===== config.mk =====
export PLATFORM = ihp-sg13g2
export DESIGN_NAME = z80_block_xfer_engine
export DESIGN_NICKNAME = d
export VERILOG_FILES = /design/src/rtl/z80_block_xfer_engine.sv
export SDC_FILE = /design/constraint.sdc
export NUM_CORES = 1
export LEC_CHECK = 0
export BUFFER_PORTS_ARGS = -buffer_cell sg13g2_buf_4
export CORE_ASPECT_RATIO = 1.4
export CORE_MARGIN = 20
export CORE_UTILIZATION = 52
export DETAILED_ROUTE_END_ITERATION = 8
export GPL_ROUTABILITY_DRIVEN = 0
export PLACE_DENSITY = 0.83
export SETUP_SLACK_MARGIN = 0.5
export SYNTH_ARGS = -nofsm -noshare
export SYNTH_HDL_FRONTEND = slang
export SYNTH_SLANG_ARGS = --single-unit

===== constraint.sdc =====
create_clock -name clk -period 7.1 [get_ports clk]
set_input_delay 0 -clock clk [delete_from_list [all_inputs] [get_ports clk]]
set_output_delay 0 -clock clk [all_outputs]
set_load 0.02 [all_outputs]

===== src/rtl/z80_block_xfer_engine.sv =====
// z80_block_xfer_engine
//   Runs one LDI/LDD/LDIR/LDDR iteration per start: memory read, memory write,
//   extended cycles and, for a repeating form that has not run out, the repeat
//   cycles. Returns updated HL/DE/BC/F and tells the sequencer whether IP must
//   rewind, so interrupts can be taken between iterations.
//
// Optional feature macro: Z80_BLOCK_XFER_UNDOC_XY_EN
//   Defined   : F bits 3/5 come from n = A + transferred byte (bit3 = n[3], bit5 = n[1]).
//   Undefined : F bits 3/5 are copied from f_in and a_in is unused.
//
// Ports
//   clk, reset               core clock, asynchronous active-high reset
//   start                    begin an iteration (sampled only in IDLE)
//   mode_dec, mode_rep       pointer direction / repeating form
//   hl_in, de_in, bc_in      source, destination, count
//   a_in, f_in               accumulator (optional feature only), flags
//   bus_rd_*                 read handshake (req/addr out, rdata/ack in)
//   bus_wr_*                 write handshake (req/addr/wdata out, ack in)
//   hl_out, de_out, bc_out   updated registers, valid from the done cycle on
//   f_out                    updated flags
//   busy, done, rewind       status; rewind is meaningful with done
module z80_block_xfer_engine #(
    parameter int unsigned ADDR_W     = 16,
    parameter int unsigned CNT_W      = 16,
    parameter int unsigned DATA_W     = 8,
    parameter int unsigned REP_CYCLES = 5,
    parameter int unsigned EXT_CYCLES = 2
) (
    input  logic              clk,
    input  logic              reset,
    input  logic              start,
    input  logic              mode_dec,
    input  logic              mode_rep,
    input  logic [ADDR_W-1:0] hl_in,
    input  logic [ADDR_W-1:0] de_in,
    input  logic [CNT_W-1:0]  bc_in,
    input  logic [7:0]        a_in,
    input  logic [7:0]        f_in,
    output logic              bus_rd_req,
    output logic [ADDR_W-1:0] bus_raddr,
    input  logic [DATA_W-1:0] bus_rdata,
    input  logic              bus_rd_ack,
    output logic              bus_wr_req,
    output logic [ADDR_W-1:0] bus_waddr,
    output logic [DATA_W-1:0] bus_wdata,
    input  logic              bus_wr_ack,
    output logic [ADDR_W-1:0] hl_out,
    output logic [ADDR_W-1:0] de_out,
    output logic [CNT_W-1:0]  bc_out,
    output logic [7:0]        f_out,
    output logic              busy,
    output logic              done,
    output logic              rewind
);

    localparam logic [2:0] StIdle  = 3'd0;
    localparam logic [2:0] StRead  = 3'd1;
    localparam logic [2:0] StWrite = 3'd2;
    localparam logic [2:0] StExt   = 3'd3;
    localparam logic [2:0] StRep   = 3'd4;
    localparam logic [2:0] StDone  = 3'd5;

    // Bus phases never leave before their third cycle.
    localparam logic [7:0] MinBusLast = 8'd2;
    localparam logic [7:0] ExtLast    = 8'(EXT_CYCLES - 1);
    localparam logic [7:0] RepLast    = 8'(REP_CYCLES - 1);

    logic [2:0]        state_q, state_d;
    logic [7:0]        cnt_q, cnt_d;
    logic              ack_seen_q, ack_seen_d;
    logic              dec_q, rep_q;
    logic [ADDR_W-1:0] hl_q, de_q;
    logic [CNT_W-1:0]  bc_q;
    logic [7:0]        f_q;
    logic [DATA_W-1:0] data_q;
    logic [ADDR_W-1:0] hl_out_q, de_out_q;
    logic [CNT_W-1:0]  bc_out_q;
    logic [7:0]        f_out_q;

    logic              rd_ack_v, wr_ack_v;
    logic [7:0]        cnt_inc;
    logic [CNT_W-1:0]  bc_new;
    logic              pv, rep_go, load_out;
    logic [7:0]        f_new;
    logic              xy3, xy5;

    assign bus_rd_req = (state_q == StRead) && !ack_seen_q;
    assign bus_wr_req = (state_q == StWrite) && !ack_seen_q;
    assign bus_raddr  = hl_q;
    assign bus_waddr  = de_q;
    assign bus_wdata  = data_q;

    // An ack only counts while its request is actually up.
    assign rd_ack_v = bus_rd_req && bus_rd_ack;
    assign wr_ack_v = bus_wr_req && bus_wr_ack;

    assign cnt_inc = (cnt_q == 8'hFF) ? cnt_q : cnt_q + 8'd1;
    assign bc_new  = bc_q - CNT_W'(1);
    assign pv      = (bc_new != '0);
    assign rep_go  = rep_q && pv;

    // Results are committed on the edge that enters DONE.
    assign load_out = ((state_q == StExt) && (cnt_q == ExtLast) && !rep_go) ||
                      ((state_q == StRep) && (cnt_q == RepLast));

`ifdef Z80_BLOCK_XFER_UNDOC_XY_EN
    logic [7:0] a_q;
    logic [7:0] xy_n;
    logic       unused_f;
    assign xy_n     = a_q + 8'(data_q);
    assign xy3      = xy_n[3];
    assign xy5      = xy_n[1];
    assign unused_f = ^{f_q[5], f_q[4], f_q[3], f_q[2], f_q[1]};

    always_ff @(posedge clk or posedge reset) begin
        if (reset) begin
            a_q <= '0;
        end else if (state_q == StIdle && start) begin
            a_q <= a_in;
        end
    end
`else
    logic unused_a;
    logic unused_f;
    assign xy3      = f_q[3];
    assign xy5      = f_q[5];
    assign unused_a = ^a_in;
    assign unused_f = ^{f_q[4], f_q[2], f_q[1]};
`endif

    // S, Z, C kept; H and N cleared; PV reports a non-zero remaining count.
    assign f_new = {f_q[7], f_q[6], xy5, 1'b0, xy3, pv, 1'b0, f_q[0]};

    always_comb begin
        state_d    = state_q;
        cnt_d      = cnt_q;
        ack_seen_d = ack_seen_q;
        case (state_q)
            StIdle: begin
                if (start) begin
                    state_d    = StRead;
                    cnt_d      = '0;
                    ack_seen_d = 1'b0;
                end
            end
            StRead: begin
                cnt_d = cnt_inc;
                if (rd_ack_v) ack_seen_d = 1'b1;
                if ((ack_seen_q || rd_ack_v) && cnt_q >= MinBusLast) begin
                    state_d    = StWrite;
                    cnt_d      = '0;
                    ack_seen_d = 1'b0;
                end
            end
            StWrite: begin
                cnt_d = cnt_inc;
                if (wr_ack_v) ack_seen_d = 1'b1;
                if ((ack_seen_q || wr_ack_v) && cnt_q >= MinBusLast) begin
                    state_d    = StExt;
                    cnt_d      = '0;
                    ack_seen_d = 1'b0;
                end
            end
            StExt: begin
                cnt_d = cnt_inc;
                if (cnt_q == ExtLast) begin
                    state_d = rep_go ? StRep : StDone;
                    cnt_d   = '0;
                end
            end
            StRep: begin
                cnt_d = cnt_inc;
                if (cnt_q == RepLast) begin
                    state_d = StDone;
                    cnt_d   = '0;
                end
            end
            StDone:  state_d = StIdle;
            default: state_d = StIdle;
        endcase
    end

    always_ff @(posedge clk or posedge reset) begin
        if (reset) begin
            state_q    <= StIdle;
            cnt_q      <= '0;
            ack_seen_q <= 1'b0;
            dec_q      <= 1'b0;
            rep_q      <= 1'b0;
            hl_q       <= '0;
            de_q       <= '0;
            bc_q       <= '0;
            f_q        <= '0;
            data_q     <= '0;
            hl_out_q   <= '0;
            de_out_q   <= '0;
            bc_out_q   <= '0;
            f_out_q    <= '0;
        end else begin
            state_q    <= state_d;
            cnt_q      <= cnt_d;
            ack_seen_q <= ack_seen_d;
            if (state_q == StIdle && start) begin
                dec_q <= mode_dec;
                rep_q <= mode_rep;
                hl_q  <= hl_in;
                de_q  <= de_in;
                bc_q  <= bc_in;
                f_q   <= f_in;
            end
            if (rd_ack_v) data_q <= bus_rdata;
            if (load_out) begin
                hl_out_q <= dec_q ? hl_q - ADDR_W'(1) : hl_q + ADDR_W'(1);
                de_out_q <= dec_q ? de_q - ADDR_W'(1) : de_q + ADDR_W'(1);
                bc_out_q <= bc_new;
                f_out_q  <= f_new;
            end
        end
    end

    assign hl_out = hl_out_q;
    assign de_out = de_out_q;
    assign bc_out = bc_out_q;
    assign f_out  = f_out_q;
    assign done   = (state_q == StDone);
    assign busy   = (state_q != StIdle) && (state_q != StDone);
    assign rewind = (state_q == StDone) && rep_go;

endmodule


# ---- Yosys cells after proc, flatten, opt, wreduce, memory -nomap -nowiden
# Cells that the tools add are included.
dict set report classes {
  n_addsub 6
  n_lt_le_gt_ge 1
  eq_ne 16
  mux 22
  n_reduce_logical 26
}
# operator count
set op_table {}
lappend op_table {{two-way mux 8 bit} 6}
lappend op_table {{subtractor 16 x 1 -> 16 bit (second input constant)} 3}
lappend op_table {{case mux 8 bit (5 select lines)} 1}
lappend op_table {{adder 16 x 1 -> 16 bit (second input constant)} 2}
lappend op_table {{two-way mux 16 bit} 2}
lappend op_table {{nonzero test 16 bit} 1}
lappend op_table {{two-way mux 3 bit} 5}
lappend op_table {{case mux 3 bit (5 select lines)} 1}
lappend op_table {{logical AND 1 bit} 13}
lappend op_table {{adder 8 x 1 -> 8 bit (second input constant)} 1}
lappend op_table {{== test 8 x 1 -> 1 bit (second input constant)} 1}
lappend op_table {{== test 8 x 3 -> 1 bit (second input constant)} 1}
lappend op_table {{== test 8 bit (second input constant)} 1}
lappend op_table {{greater-or-equal comparator 8 x 2 -> 1 bit (second input constant)} 1}
lappend op_table {{!= test 2 x 1 -> 1 bit (second input constant)} 4}
lappend op_table {{== test 3 x 2 -> 1 bit (second input constant)} 2}
lappend op_table {{== test 3 bit (second input constant)} 2}
lappend op_table {{two-way mux 1 bit} 6}
lappend op_table {{!= test 3 x 2 -> 1 bit (second input constant)} 2}
lappend op_table {{nonzero test 3 bit} 2}
lappend op_table {{AND reduction 5 bit} 1}
lappend op_table {{nonzero test 5 bit} 1}
lappend op_table {{AND reduction 4 bit} 1}
lappend op_table {{== test 3 x 1 -> 1 bit (second input constant)} 1}
lappend op_table {{other kinds (7)} 10}
dict set report word_totals {
  regBits 132
  inputBits 79
  output_inout_bits 101
  elab_cells 85
}

# ---- Longest topological paths before layout
# Gate-level depths: netlist of run 1.
dict set report depth {
  word_depth 7
  depth_mapped 9
  depth_no_buf 6
}

# ---- Worst setup path after synthesis of run 1
# OpenSTA, ideal clock, no wires.
dict set report synth_path {
  path_kind {reg-to-reg}
  from {reg hl_q[0] (netlist: bus_raddr[0])}
  to {reg hl_out_q[13] (netlist: hl_out[13])}
  setup_ps 128
  arrival_ps 1160
  required_time_ps 6972
  slack_ps 5812
  path_stages_with_launch 8
  n_path_buf 1
  synth_period_minus_slack_ps 1288
  cell_sequence {dfrbpq_1 -> buf_8 -> nand3b_1 -> nor3_2 -> nand4_1 -> mux2_1 -> xor2_1 -> o21ai_1}
}
dict set report synth_between {
  elab_chain_len 2
  word_cells_on_any_way 3
  classes_between {2 x add/sub; 1 x mux}
}
# item line_no
set synth_lines {}
lappend synth_lines {{start, declared} 72} ;# logic [ADDR_W-1:0] hl_q, de_q;
lappend synth_lines {{start signal, assigned} 206} ;# hl_q <= hl_in;
lappend synth_lines {{adder 16 x 1 -> 16 bit / subtractor 16 x 1 -> 16 bit (equally long branches)} 213} ;# hl_out_q <= dec_q ? hl_q - ADDR_W'(1) : hl_q + ADDR_W'(1);
lappend synth_lines {{two-way mux 16 bit *} 213}
lappend synth_lines {{end signal, assigned} 213}
lappend synth_lines {{end, declared} 76} ;# logic [ADDR_W-1:0] hl_out_q, de_out_q;
# Mark *: on every way between the ends. The rest lies on a longest branch, timed or not.
# A chain may end at the register's enable or synchronous reset.

# ---- Final worst setup path of run 1
dict set report layout_path {
  from {reg bc_q[8]}
  to {reg de_out_q[6] (netlist: de_out[6])}
}
dict set report layout_between {
  elab_chain_len 6
}
# item line_no
set layout_lines {}
lappend layout_lines {{start, declared} 73} ;# logic [CNT_W-1:0] bc_q;
lappend layout_lines {{start signal, assigned} 208} ;# bc_q <= bc_in;
lappend layout_lines {{subtractor 16 x 1 -> 16 bit} 98} ;# assign bc_new = bc_q - CNT_W'(1);
lappend layout_lines {{nonzero test 16 bit} 99} ;# assign pv = (bc_new != '0);
lappend layout_lines {{logical AND 1 bit} 100} ;# assign rep_go = rep_q && pv;
lappend layout_lines {{zero test 1 bit} 103} ;# assign load_out = ((state_q == StExt) && (cnt_q == ExtLast) && !rep_go) ||
lappend layout_lines {{logical AND 1 bit} 103}
lappend layout_lines {{logical OR 1 bit} 103}
lappend layout_lines {{end signal, assigned} 214} ;# de_out_q <= dec_q ? de_q - ADDR_W'(1) : de_q + ADDR_W'(1);
lappend layout_lines {{end, declared} 76}
# No other way between the ends.

==> metrics.md, run 1 <==
| Metric | Value |
|---|---|
| TAP cells | `0` |
| Metal2 WL | `16,600 um` |
| Row Count | `46` |
| Commonest cells after routing, fill and taps aside | `166 x buf_4, 129 x dfrbpq_1, 82 x mux2_1, 73 x o21ai_1` |
| Grt peak-use layer | `Metal2` |
| Grt Metal2 use | `0.302` |
| Max-fanout violation count | `1` |
| Final Cycle Share | `0.291` |
| Initial drt markers | `384` |
| Hold Crit Start | `bus_rd_ack` |
| Die area | `0.0370 mm2` |
| Failing checks | `max-fanout violations` |
| Grt ovf | `0` |
| Setup WS pre-CTS | `5.09 ns` |
| Worst-margin pin slew | `0.402 ns` |
| Post-CTS sizing | `0` |
| Port Buffer Count | `166` |
| Post-synth top area cell | `dfrbpq_1` |
| Crit path arrival time | `2.28 ns` |
| Worst path required time | `7.31 ns` |
| Most common cell after layout, fill and taps aside | `buf_4` |
| Hold crit path type | `primary input to register` |
| Total CTS buffers | `49` |
| Metal3 usage | `0.138` |
| Global Route Usage Sum | `0.106` |
| Worst clock skew | `0.00725 ns` |
| Number of H-tree levels | `5` |
| Core Region | `0.0223 mm2` |
| Post-CTS setup buffers | `0` |
| Max Slew Vio Count | `0` |
| Nets | `999` |
| Post-DR vias/cell | `6.24` |
| Worst r2r path cells | `9` |
| Crit path max fanout | `8` |
| Status | `finished, violations left` |
| Netlist Area Pre-Place | `0.0120 mm2` |
| Initial core utilization | `0.538` |
| FF-to-FF Start | `bc_q[8]$_DFFE_PP0P_` |
| Setup Viol. Count Final | `0` |
| Vias in the first global route | `5,809` |
| Peak supply drop | `2.37 mV` |
| TritonCTS clock tree | `built` |
| FMAX | `0.483 GHz` |
| Wire per inst | `31.4 um` |
| Type of origin of the critical path | `register` |
| FF-to-FF End | `de_out[6]$_DFFE_PP0P_` |
| Routed WL | `28,900 um` |
| Endpoint class of the critical path | `register` |
| Cts hold-fix bufs | `67` |
| Register-to-register setup slack | `5.03 ns` |
| Metal4 usage | `0.00616` |
| Global-route wire length before repair | `44,200 um` |
| Initial DRT Pass Iterations | `4` |
| Die H | `220 um` |
| Worst hold endpoint | `bus_wdata[7]$_DFFE_PP0P_` |
| Ratio of cells with drive above 1 in the final layout | `0.244` |
| Total clock sinks | `129` |
| Via count | `5,737` |
| Final worst slack | `5.03 ns` |
| Max-cap violations | `0` |
| Initial antenna violation count | `0` |
| Kind of critical path | `register to register` |
| Tmin final | `2.07 ns` |
| Yosys top cell area share | `0.527` |
| Pin count of the biggest net entering global routing | `17` |
| Synth Instances | `634` |
| Diode count | `0` |
| Storage cell area | `0.00632 mm2` |
| YS warnings | `1` |
| Post-Route Setup TNS | `0 ns` |
| Worst-Skew Late Latency | `0.36 ns` |
| Metal3 WL post-DR | `11,200 um` |
| Clock buffer depth | `3` |
| Final HPWL DP | `19,800 um` |
| Remaining DRCs | `0` |
| Final Hold Viols | `0` |
| Footprint of the multi-input gates | `0.00501 mm2` |
| Boundary pin count | `180` |
| Post-route ant nets | `0` |
| Distinct cell type count after synthesis | `33` |
| Metal4 WL | `1100 um` |
| Clk root buf | `buf_8` |
| Prevailing post-synth register cell | `dfrbpq_1` |
| Syn_area_per_cell | `18.9 um2` |
| WHS Path Cells | `3` |
| # fillers | `799` |
| Synth-to-layout area growth | `40.5%` |
| Unrepaired setup endpoints after global routing | `false` |
| Seq cells post-synth | `129` |
| Slew Limit Headroom | `0.840` |
| Register area share after synthesis | `0.527` |
| Clk slew on worst S/H paths | `0.02 ns` |
| Die W | `168 um` |
| PD cells | `228 mW/mm2` |
| P_leak | `531 nW` |
| Top area cells in the synthesized netlist | `dfrbpq_1 53%, mux2_1 12%, o21ai_1 5.5%, nand2_1 4.1%, xnor2_1 3.0%` |
## report_power, final
group | total, mW | internal, mW | switching [mW]
Sequential | 1.69 | 1.45 | 0.236
Combinational | 1.22 | 0.626 | 0.597
Clock | 0.939 | 0.667 | 0.272
Total | 3.85 | 2.74 | 1.10
## cell type report
class | count | share of cell area
flip-flops and latches | 129 | 0.375
multi-input cells | 433 | 0.297
repair buffers | 290 | 0.232
clock buffers | 49 | 0.0892
inverters | 15 | 0.00484
tie cells | 2 | 0.000861
clock inverters | 1 | 0.000323
## worst max path at each step
stage                     cells past startpoint                      to           startpoint
after detailed placement                      9   de_out[6]$_DFFE_PP0P_  bc_q[8]$_DFFE_PP0P_
after CTS                                     9   de_out[6]$_DFFE_PP0P_  bc_q[8]$_DFFE_PP0P_
after global placement                       10   de_out[4]$_DFFE_PP0P_  bc_q[8]$_DFFE_PP0P_
final                                         9   de_out[6]$_DFFE_PP0P_  bc_q[8]$_DFFE_PP0P_
after global routing                          9   de_out[6]$_DFFE_PP0P_  bc_q[8]$_DFFE_PP0P_
after floorplan                               1  ack_seen_q$_DFFE_PP0P_                reset
## state kept, by name, summed over array words and instances, names as in the netlist
signal	count
rep_q	1
cnt_q	8
dec_q	1
bus_waddr	16
de_out	16
bus_wdata	8
f_out	6
hl_out	16
f_q	5
bus_raddr	16
ack_seen_q	1
bc_q	16
bc_out	16
state_q	3
## cell families (layout without fill, tap and decap cells)
| logic type | Yosys count | in the layout | share of synthesized area |
|---|---|---|---|
| and+or+nand+nor | 198 | 198 | 0.153 |
| AOI/OAI and AO/OA | 107 | 107 | 0.0848 |
| muxes | 82 | 82 | 0.124 |
| DFF | 129 | 129 | 0.527 |
| xor gates and xnor gates | 46 | 46 | 0.0557 |
| other | 1 | 2 | 0.000605 |
| buffers and inverters | 71 | 355 | 0.0546 |
## worst max-delay path, cell delays in order, from the launching register on
cell and delay, ns:
dfrbpq_1 0.23, nor4_2 0.17, nand3_1 0.24, nor4_2 0.16
o21ai_1 0.24, buf_1 0.20, buf_1 0.17, buf_1 0.18
buf_1 0.16, o21ai_1 0.16
## layer usage
layer   part of all wire  vias to the layer above
Metal2              0.58                     2694
Metal1                 -                     2859
Metal3              0.39                      184
Metal5                 0                        -
Metal4             0.038                        0
## cell usage after synthesis (5+ instances only)
library cell  number
nor2_1            20
nor2b_1            9
nand4_1           10
buf_1             27
xor2_1            21
nor4_1             8
mux2_1            82
and2_1            13
nor3_1             9
nand2b_1           8
inv_1             15
buf_2             18
or2_1              8
nand2_1           67
dfrbpq_1         129
buf_8              6
or3_1              6
o21ai_1           73
xnor2_1           25
a21oi_1           18
and3_1             6
a22oi_1            9
buf_4              5
nand3_1           16
## per-stage QoR
stage	cells	instance area [um2]	power, mW	util	hold slack (ns)
3_5_place_dp	802	14300	2.85	0.639	0.196
5_1_grt	919	16900	4.02	0.756	0.0890
6_report	919	16900	3.85	0.756	0.0854
3_3_place_gp	802	14300	2.80	0.639	0.194
2_1_floorplan	635	12000	2.40	-	0.131
4_1_cts	919	16900	3.82	0.756	0.0727
Note: power is estimated with default switching activity, not from simulation.
==> inputs of run 2 (changes only) <==
ABC_AREA = 1   (was default)
CORE_UTILIZATION = 49   (was 52)
clock period = 1.9 ns   (was 7.1 ns; I/O delays follow)
==> metrics.md, run 2 <==
| Metric | Value |
|---|---|
| Status | `finished, violations left (unchanged)` |
| Failing checks | `max-fanout violations, negative setup slack (was max-fanout violations)` |
| Post-Route Setup TNS | `-61.16 ns (was 0 ns)` |
| Number of H-tree levels | `5 (unchanged)` |
| Initial antenna violation count | `0 (unchanged)` |
| Endpoint class of the critical path | `register (unchanged)` |
| Crit path arrival time | `3.31 ns (was 2.28 ns)` |
| Die W | `171 um (was 168 um)` |
| Total CTS buffers | `49 (unchanged)` |
| Diode count | `0 (unchanged)` |
| Synth-to-layout area growth | `67.6% (was 40.5%)` |
| Commonest cells after routing, fill and taps aside | `203 x buf_1, 167 x buf_4, 128 x dfrbpq_1, 68 x dlygate4sd3_1, 59 x inv_1 (was 166 x buf_4, 129 x dfrbpq_1, 82 x mux2_1, 73 x o21ai_1)` |
| Netlist Area Pre-Place | `0.0118 mm2 (was 0.0120 mm2)` |
| Die H | `223 um (was 220 um)` |
| Most common cell after layout, fill and taps aside | `buf_1 (was buf_4)` |
| Slew Limit Headroom | `0.879 (was 0.840)` |
| Syn_area_per_cell | `17.3 um2 (was 18.9 um2)` |
| Setup WS pre-CTS | `-0.548 ns (was 5.09 ns)` |
| Register area share after synthesis | `0.537 (was 0.527)` |
| Crit-path most repeated cell | `buf_1 (unchanged)` |
| Via count | `7,521 (was 5,737)` |
| Global-route wire length before repair | `47,800 um (was 44,200 um)` |
| PD cells | `840 mW/mm2 (was 228 mW/mm2)` |
| Port Buffer Count | `166 (unchanged)` |
| Initial core utilization | `0.507 (was 0.538)` |
| Max-fanout violation count | `1 (unchanged)` |
| Top Family by Delay on Critical Path | `buffers and inverters (unchanged)` |
| Total clock sinks | `129 (unchanged)` |
| Hold crit path type | `primary input to register (unchanged)` |
| Kind of critical path | `register to register (unchanged)` |
| Type of origin of the critical path | `register (unchanged)` |
| P_leak | `475 nW (was 531 nW)` |
| Boundary pin count | `180 (unchanged)` |
| Final HPWL DP | `19,600 um (was 19,800 um)` |
| Grt ovf | `0 (unchanged)` |
| Distinct cell type count after synthesis | `25 (was 33)` |
| Setup Viol. Count Final | `56 (was 0)` |
| Crit path max fanout | `2 (was 8)` |
| Core Region | `0.0232 mm2 (was 0.0223 mm2)` |
| Remaining DRCs | `0 (unchanged)` |
| Unrepaired setup endpoints after global routing | `true (was false)` |
| Post-route ant nets | `0 (unchanged)` |
| CP max stage delay | `0.20 ns (was 0.24 ns)` |
| Final worst slack | `-1.17 ns (was 5.03 ns)` |
| Routed WL | `40,200 um (was 28,900 um)` |
| Post-route insts no fill | `1,194 (was 919)` |
| Register-to-register setup slack | `-1.17 ns (was 5.03 ns)` |
| Worst-margin pin slew | `0.304 ns (was 0.402 ns)` |
| Worst-Skew Late Latency | `0.37 ns (was 0.36 ns)` |
| Dpl cells | `913 (was 802)` |
| Most numerous cell in the Yosys netlist | `dfrbpq_1 (unchanged)` |
| TAP cells | `0 (unchanged)` |
| Pin count of the biggest net entering global routing | `17 (unchanged)` |
| Wire per inst | `33.7 um (was 31.4 um)` |
| FMAX | `0.326 GHz (was 0.483 GHz)` |
| Vias in the first global route | `6,407 (was 5,809)` |
| Worst clock skew | `0.0144 ns (was 0.00725 ns)` |
| Clock buffer depth | `3 (unchanged)` |
| Final Hold Viols | `0 (unchanged)` |
| Max-cap violations | `0 (unchanged)` |
| Ratio of cells with drive above 1 in the final layout | `0.315 (was 0.244)` |
| Top area cells in the synthesized netlist | `dfrbpq_1 54%, mux2_1 6.8%, a21oi_1 5.5%, nor2_1 5.2%, xnor2_1 4.7% (was dfrbpq_1 53%, mux2_1 12%, o21ai_1 5.5%, nand2_1 4.1%, xnor2_1 3.0%)` |
| Post-synth top area cell | `dfrbpq_1 (unchanged)` |
| Seq cells post-synth | `129 (unchanged)` |
| Worst Hold Slack | `0.0410 ns (was 0.0854 ns)` |
| Most frequent cells after synthesis | `129 x dfrbpq_1, 84 x nor2_1, 72 x a21oi_1, 62 x nand2_1, 61 x inv_1 (was 129 x dfrbpq_1, 82 x mux2_1, 73 x o21ai_1, 67 x nand2_1, 27 x buf_1)` |
| Peak supply drop | `8.39 mV (was 2.37 mV)` |
| Final Cycle Share | `1.62 (was 0.291)` |
| Max Slew Vio Count | `0 (unchanged)` |
| Synth Instances | `681 (was 634)` |
| Row Count | `47 (was 46)` |
| Post-DR vias/cell | `6.30 (was 6.24)` |
| Yosys top cell area share | `0.537 (was 0.527)` |
| DP Area | `0.0147 mm2 (was 0.0143 mm2)` |
| Slowest CP cell | `dfrbpq_1 (was nand3_1)` |
| Worst path required time | `2.14 ns (was 7.31 ns)` |
| TritonCTS clock tree | `built (unchanged)` |
| YS warnings | `1 (unchanged)` |
| Cell area after layout | `0.0197 mm2 (was 0.0169 mm2)` |
| Global Route Usage Sum | `0.112 (was 0.106)` |
| Clk slew on worst S/H paths | `0.03 ns (was 0.02 ns)` |
| Initial drt markers | `844 (was 384)` |
| CP bufs+invs | `31 (was 4)` |
| Tmin final | `3.07 ns (was 2.07 ns)` |
| Initial DRT Pass Iterations | `5 (was 4)` |
| Prevailing post-synth register cell | `dfrbpq_1 (unchanged)` |
| Die area | `0.0382 mm2 (was 0.0370 mm2)` |
| Nets | `1,274 (was 999)` |
| Clk root buf | `buf_8 (unchanged)` |
==> run 2: worst min-delay path: stages <==
cell and delay, ns:
buf_4 0.06, nor3_1 0.13, nor2_1 0.08, nand3_1 0.05
o21ai_1 0.04
==> run 2: logic make-up after synthesis <==
family / share of synthesized area
other: 0.000617
buffers and inverters: 0.0618
AND/OR/NAND/NOR: 0.154
multiplexers: 0.0678
AO/OA/AOI/OAI: 0.0942
XOR/XNOR: 0.0851
flip-flops: 0.537
==> run 2: worst paths after layout <==
kind / startpoint / to / depth (start not counted)
max in group asynchronous: reset / bc_out[7]$_DFFE_PP0P_ / 5
worst max-delay path: bc_q[2]$_DFFE_PP0P_ / bc_out[3]$_DFFE_PP0P_ / 34
worst min-delay path: start / state_q[1]$_DFFE_PP0P_ / 5
worst max register to register: bc_q[2]$_DFFE_PP0P_ / bc_out[3]$_DFFE_PP0P_ / 34
worst min register to register: de_out[14]$_DFFE_PP0P_ / de_out[14]$_DFFE_PP0P_ / 2
min in group asynchronous: reset / bus_waddr[5]$_DFFE_PP0P_ / 3
==> run 2: per-stage QoR <==
stage	power, mW	utilization
after floorplan	9.28	-
after global placement	11.3	0.632
after detailed placement	11.4	0.633
after CTS	15.3	0.786
after global routing	17.2	0.850
final	16.6	0.850
==> run 2: layer usage <==
metal / vias up / part of all wire / routed length (um) / GRT usage
Metal1: 3366 / - / - / -
Metal2: 3520 / 0.54 / 21700 / 0.323
Metal3: 617 / 0.33 / 13100 / 0.136
Metal5: - / 0.00050 / 20 / 0
Metal4: 18 / 0.13 / 5350 / 0.00718
==> run 2: repair_timing <==
| item | 4_1_cts | 5_1_grt |
|---|---|---|
| hold endpoints to repair | 67 | 0 |
| hold buffers | 68 | 0 |
| setup buffers | 79 | 84 |
| pin swaps | 10 | 22 |
| setup endpoints to repair | 60 | 75 |
| gates resized for setup | 42 | 129 |
==> run 2: cell type report <==
class	count	area, um2
clock buffers	49	1500
clock inverters	1	5.44
tie cells	2	14.5
multi-input cells	459	5100
flip-flops and latches	129	6320
repair buffers	492	6430
fillers	656	3470
inverters	62	348
==> run 2: power breakdown <==
part	switching (mW)	internal, mW
clock network	1.14	2.49
registers	0.841	5.41
logic	3.53	3.17
==> inputs of run 3 (changes only) <==
ABC_AREA = default   (was 1)
PLACE_DENSITY = 0.82   (was 0.83)
SETUP_SLACK_MARGIN = 0.1   (was 0.5)
==> metrics.md, run 3 (synthesis gave the netlist of run 1 again) <==
| Metric | Value |
|---|---|
| Storage cell area | `0.00632 mm2 (about the same)` |
| Top Family by Delay on Critical Path | `simple AND/OR/NAND/NOR gates (was buffers and inverters)` |
| CP bufs+invs | `3 (was 31)` |
| Worst-Skew Late Latency | `0.37 ns (about the same)` |
| Clock buffer depth | `3 (unchanged)` |
| Max-cap violations | `0 (unchanged)` |
| Ratio of cells with drive above 1 in the final layout | `0.249 (was 0.315)` |
| Clk slew on worst S/H paths | `0.02 ns (was 0.03 ns)` |
| Most common cell after layout, fill and taps aside | `buf_4 (was buf_1)` |
| Final worst slack | `0.322 ns (was -1.17 ns)` |
| Max-fanout violation count | `1 (unchanged)` |
| Diode count | `0 (unchanged)` |
| Endpoint class of the critical path | `register (unchanged)` |
| CP max stage delay | `0.26 ns (was 0.20 ns)` |
| Setup Viol. Count Final | `0 (was 56)` |
| Worst path required time | `2.14 ns (about the same)` |
| Kind of critical path | `register to register (unchanged)` |
| Worst hold endpoint | `bus_wdata[3]$_DFFE_PP0P_ (was state_q[1]$_DFFE_PP0P_)` |
| CP cell instances | `nor2b_1 -> nand2_2 -> nor4_2 -> o21ai_1 -> buf_2 -> buf_1 -> buf_1 -> a21o_1` |
| Routed WL | `27,800 um (was 40,200 um)` |
| Worst Hold Slack | `0.0652 ns (was 0.0410 ns)` |
| Grt ovf | `0 (unchanged)` |
| Commonest cells after routing, fill and taps aside | `166 x buf_4, 129 x dfrbpq_1, 82 x mux2_1, 73 x o21ai_1, 67 x dlygate4sd3_1 (was 203 x buf_1, 167 x buf_4, 128 x dfrbpq_1, 68 x dlygate4sd3_1, 59 x inv_1)` |
| Initial drt markers | `405 (was 844)` |
| Vias in the first global route | `5,867 (was 6,407)` |
| Tmin final | `1.58 ns (was 3.07 ns)` |
| Row Count | `48 (was 47)` |
| Final Cycle Share | `0.831 (was 1.62)` |
| Failing checks | `max-fanout violations (was max-fanout violations, negative setup slack)` |
| Port Buffer Count | `166 (unchanged)` |
| Worst clock skew | `0.0191 ns (was 0.0144 ns)` |
| WHS Path Cells | `3 (was 5)` |
| FF-to-FF Start | `state_q[0]$_DFFE_PP0P_ (was bc_q[2]$_DFFE_PP0P_)` |
| Crit-path most repeated cell | `buf_1 (unchanged)` |
| Final Hold Viols | `0 (unchanged)` |
| # fillers | `969 (was 656)` |
| Die W | `172 um (was 171 um)` |
| Clk root buf | `buf_8 (unchanged)` |
| Footprint of the multi-input gates | `0.00502 mm2 (was 0.00510 mm2)` |
| Boundary pin count | `180 (unchanged)` |
| Crit path max fanout | `8 (was 2)` |
| FF-to-FF End | `bc_out[6]$_DFFE_PP0P_ (was bc_out[3]$_DFFE_PP0P_)` |
| Initial DRT Pass Iterations | `4 (was 5)` |
| Type of origin of the critical path | `register (unchanged)` |
| Core Region | `0.0240 mm2 (was 0.0232 mm2)` |
| Worst r2r path cells | `8 (was 34)` |
| Max Slew Vio Count | `0 (unchanged)` |
| Total Power | `14.4 mW (was 16.6 mW)` |
| Hold crit path type | `primary input to register (unchanged)` |
| Final HPWL DP | `19,700 um (was 19,600 um)` |
| Pin count of the biggest net entering global routing | `17 (unchanged)` |
| Post-DR vias/cell | `6.17 (was 6.30)` |
| P_leak | `619 nW (was 475 nW)` |
| Global-route wire length before repair | `42,800 um (was 47,800 um)` |
| Dpl cells | `812 (was 913)` |
| Total clock sinks | `129 (unchanged)` |
| Setup WS pre-CTS | `0.156 ns (was -0.548 ns)` |
| Cell area after layout | `0.0170 mm2 (was 0.0197 mm2)` |
| Unrepaired setup endpoints after global routing | `false (was true)` |
| TritonCTS clock tree | `built (unchanged)` |
| Total CTS buffers | `49 (unchanged)` |
| Number of H-tree levels | `5 (unchanged)` |
| Global Route Usage Sum | `0.0973 (was 0.112)` |
| Die H | `225 um (was 223 um)` |
| Post-route ant nets | `0 (unchanged)` |
| Worst Setup SP | `state_q[0]$_DFFE_PP0P_ (was bc_q[2]$_DFFE_PP0P_)` |
| Register-to-register setup slack | `0.32 ns (was -1.17 ns)` |
| Nets | `1,011 (was 1,274)` |
| Via count | `5,747 (was 7,521)` |
| Die area | `0.0388 mm2 (was 0.0382 mm2)` |
| PD cells | `846 mW/mm2 (was 840 mW/mm2)` |
| Peak supply drop | `7.40 mV (was 8.39 mV)` |
| Wire per inst | `29.9 um (was 33.7 um)` |
| Post-Route Setup TNS | `0 ns (was -61.16 ns)` |
| Initial antenna violation count | `0 (unchanged)` |
| Crit path arrival time | `1.82 ns (was 3.31 ns)` |
| Hold Crit Start | `bus_rd_ack (was start)` |
| Worst-margin pin slew | `0.346 ns (was 0.304 ns)` |
| FMAX | `0.634 GHz (was 0.326 GHz)` |
| DP Area | `0.0143 mm2 (was 0.0147 mm2)` |
| TAP cells | `0 (unchanged)` |
| Remaining DRCs | `0 (unchanged)` |
| Slowest CP cell | `dfrbpq_1 (unchanged)` |
| Status | `finished, violations left (unchanged)` |
| Synth-to-layout area growth | `41.5% (was 67.6%)` |
| Slew Limit Headroom | `0.862 (was 0.879)` |
| Final Util | `0.709 (was 0.850)` |
| Initial core utilization | `0.501 (was 0.507)` |
| WP depth | `8 (was 34)` |
| Post-route insts no fill | `931 (was 1,194)` |
==> run 3: where the power goes <==
part / total [mW] / switching, mW / internal (mW)
logic: 4.56 / 2.20 / 2.36
clock network: 3.50 / 1.01 / 2.49
registers: 6.29 / 0.867 / 5.42
==> run 3: worst min-delay path: stages <==
cell and delay [ns]:
buf_4 0.06, nand2_1 0.17, mux2_1 0.17
==> run 3: layout make-up <==
class,instances,share of cell area
clock buffers,49,0.0886
clock inverters,1,0.000321
inverters,15,0.00492
multi-input cells,433,0.295
flip-flops and latches,129,0.372
tie cells,2,0.000855
repair buffers,302,0.237
==> run 3: worst max-delay path by stage <==
stage | endpoint | slack, ns
after global routing | bc_out[5]$_DFFE_PP0P_ | 0.15
final | bc_out[6]$_DFFE_PP0P_ | 0.32
after CTS | f_out[0]$_DFFE_PP0P_ | 0.33
after detailed placement | f_out[0]$_DFFE_PP0P_ | 0.16
after floorplan | ack_seen_q$_DFFE_PP0P_ | 0.56
after global placement | f_out[5]$_DFFE_PP0P_ | 0.20
==> run 3: what timing repair did <==
action | CTS | global route
endpoints found under the setup margin | 2 | 1
gates cloned | 0 | 0
pin swaps | 1 | 0
hold endpoints to repair | 68 | 0
hold buffers | 67 | 0
resized for setup | 0 | 1
setup buffers | 2 | 0
==> run 3: layer usage <==
metal	routed length, um	vias to the layer above	GRT usage
Metal1	-	2885	-
Metal2	15600	2693	0.265
Metal3	11200	163	0.134
Metal4	977	6	0.00263
Metal5	14	-	0
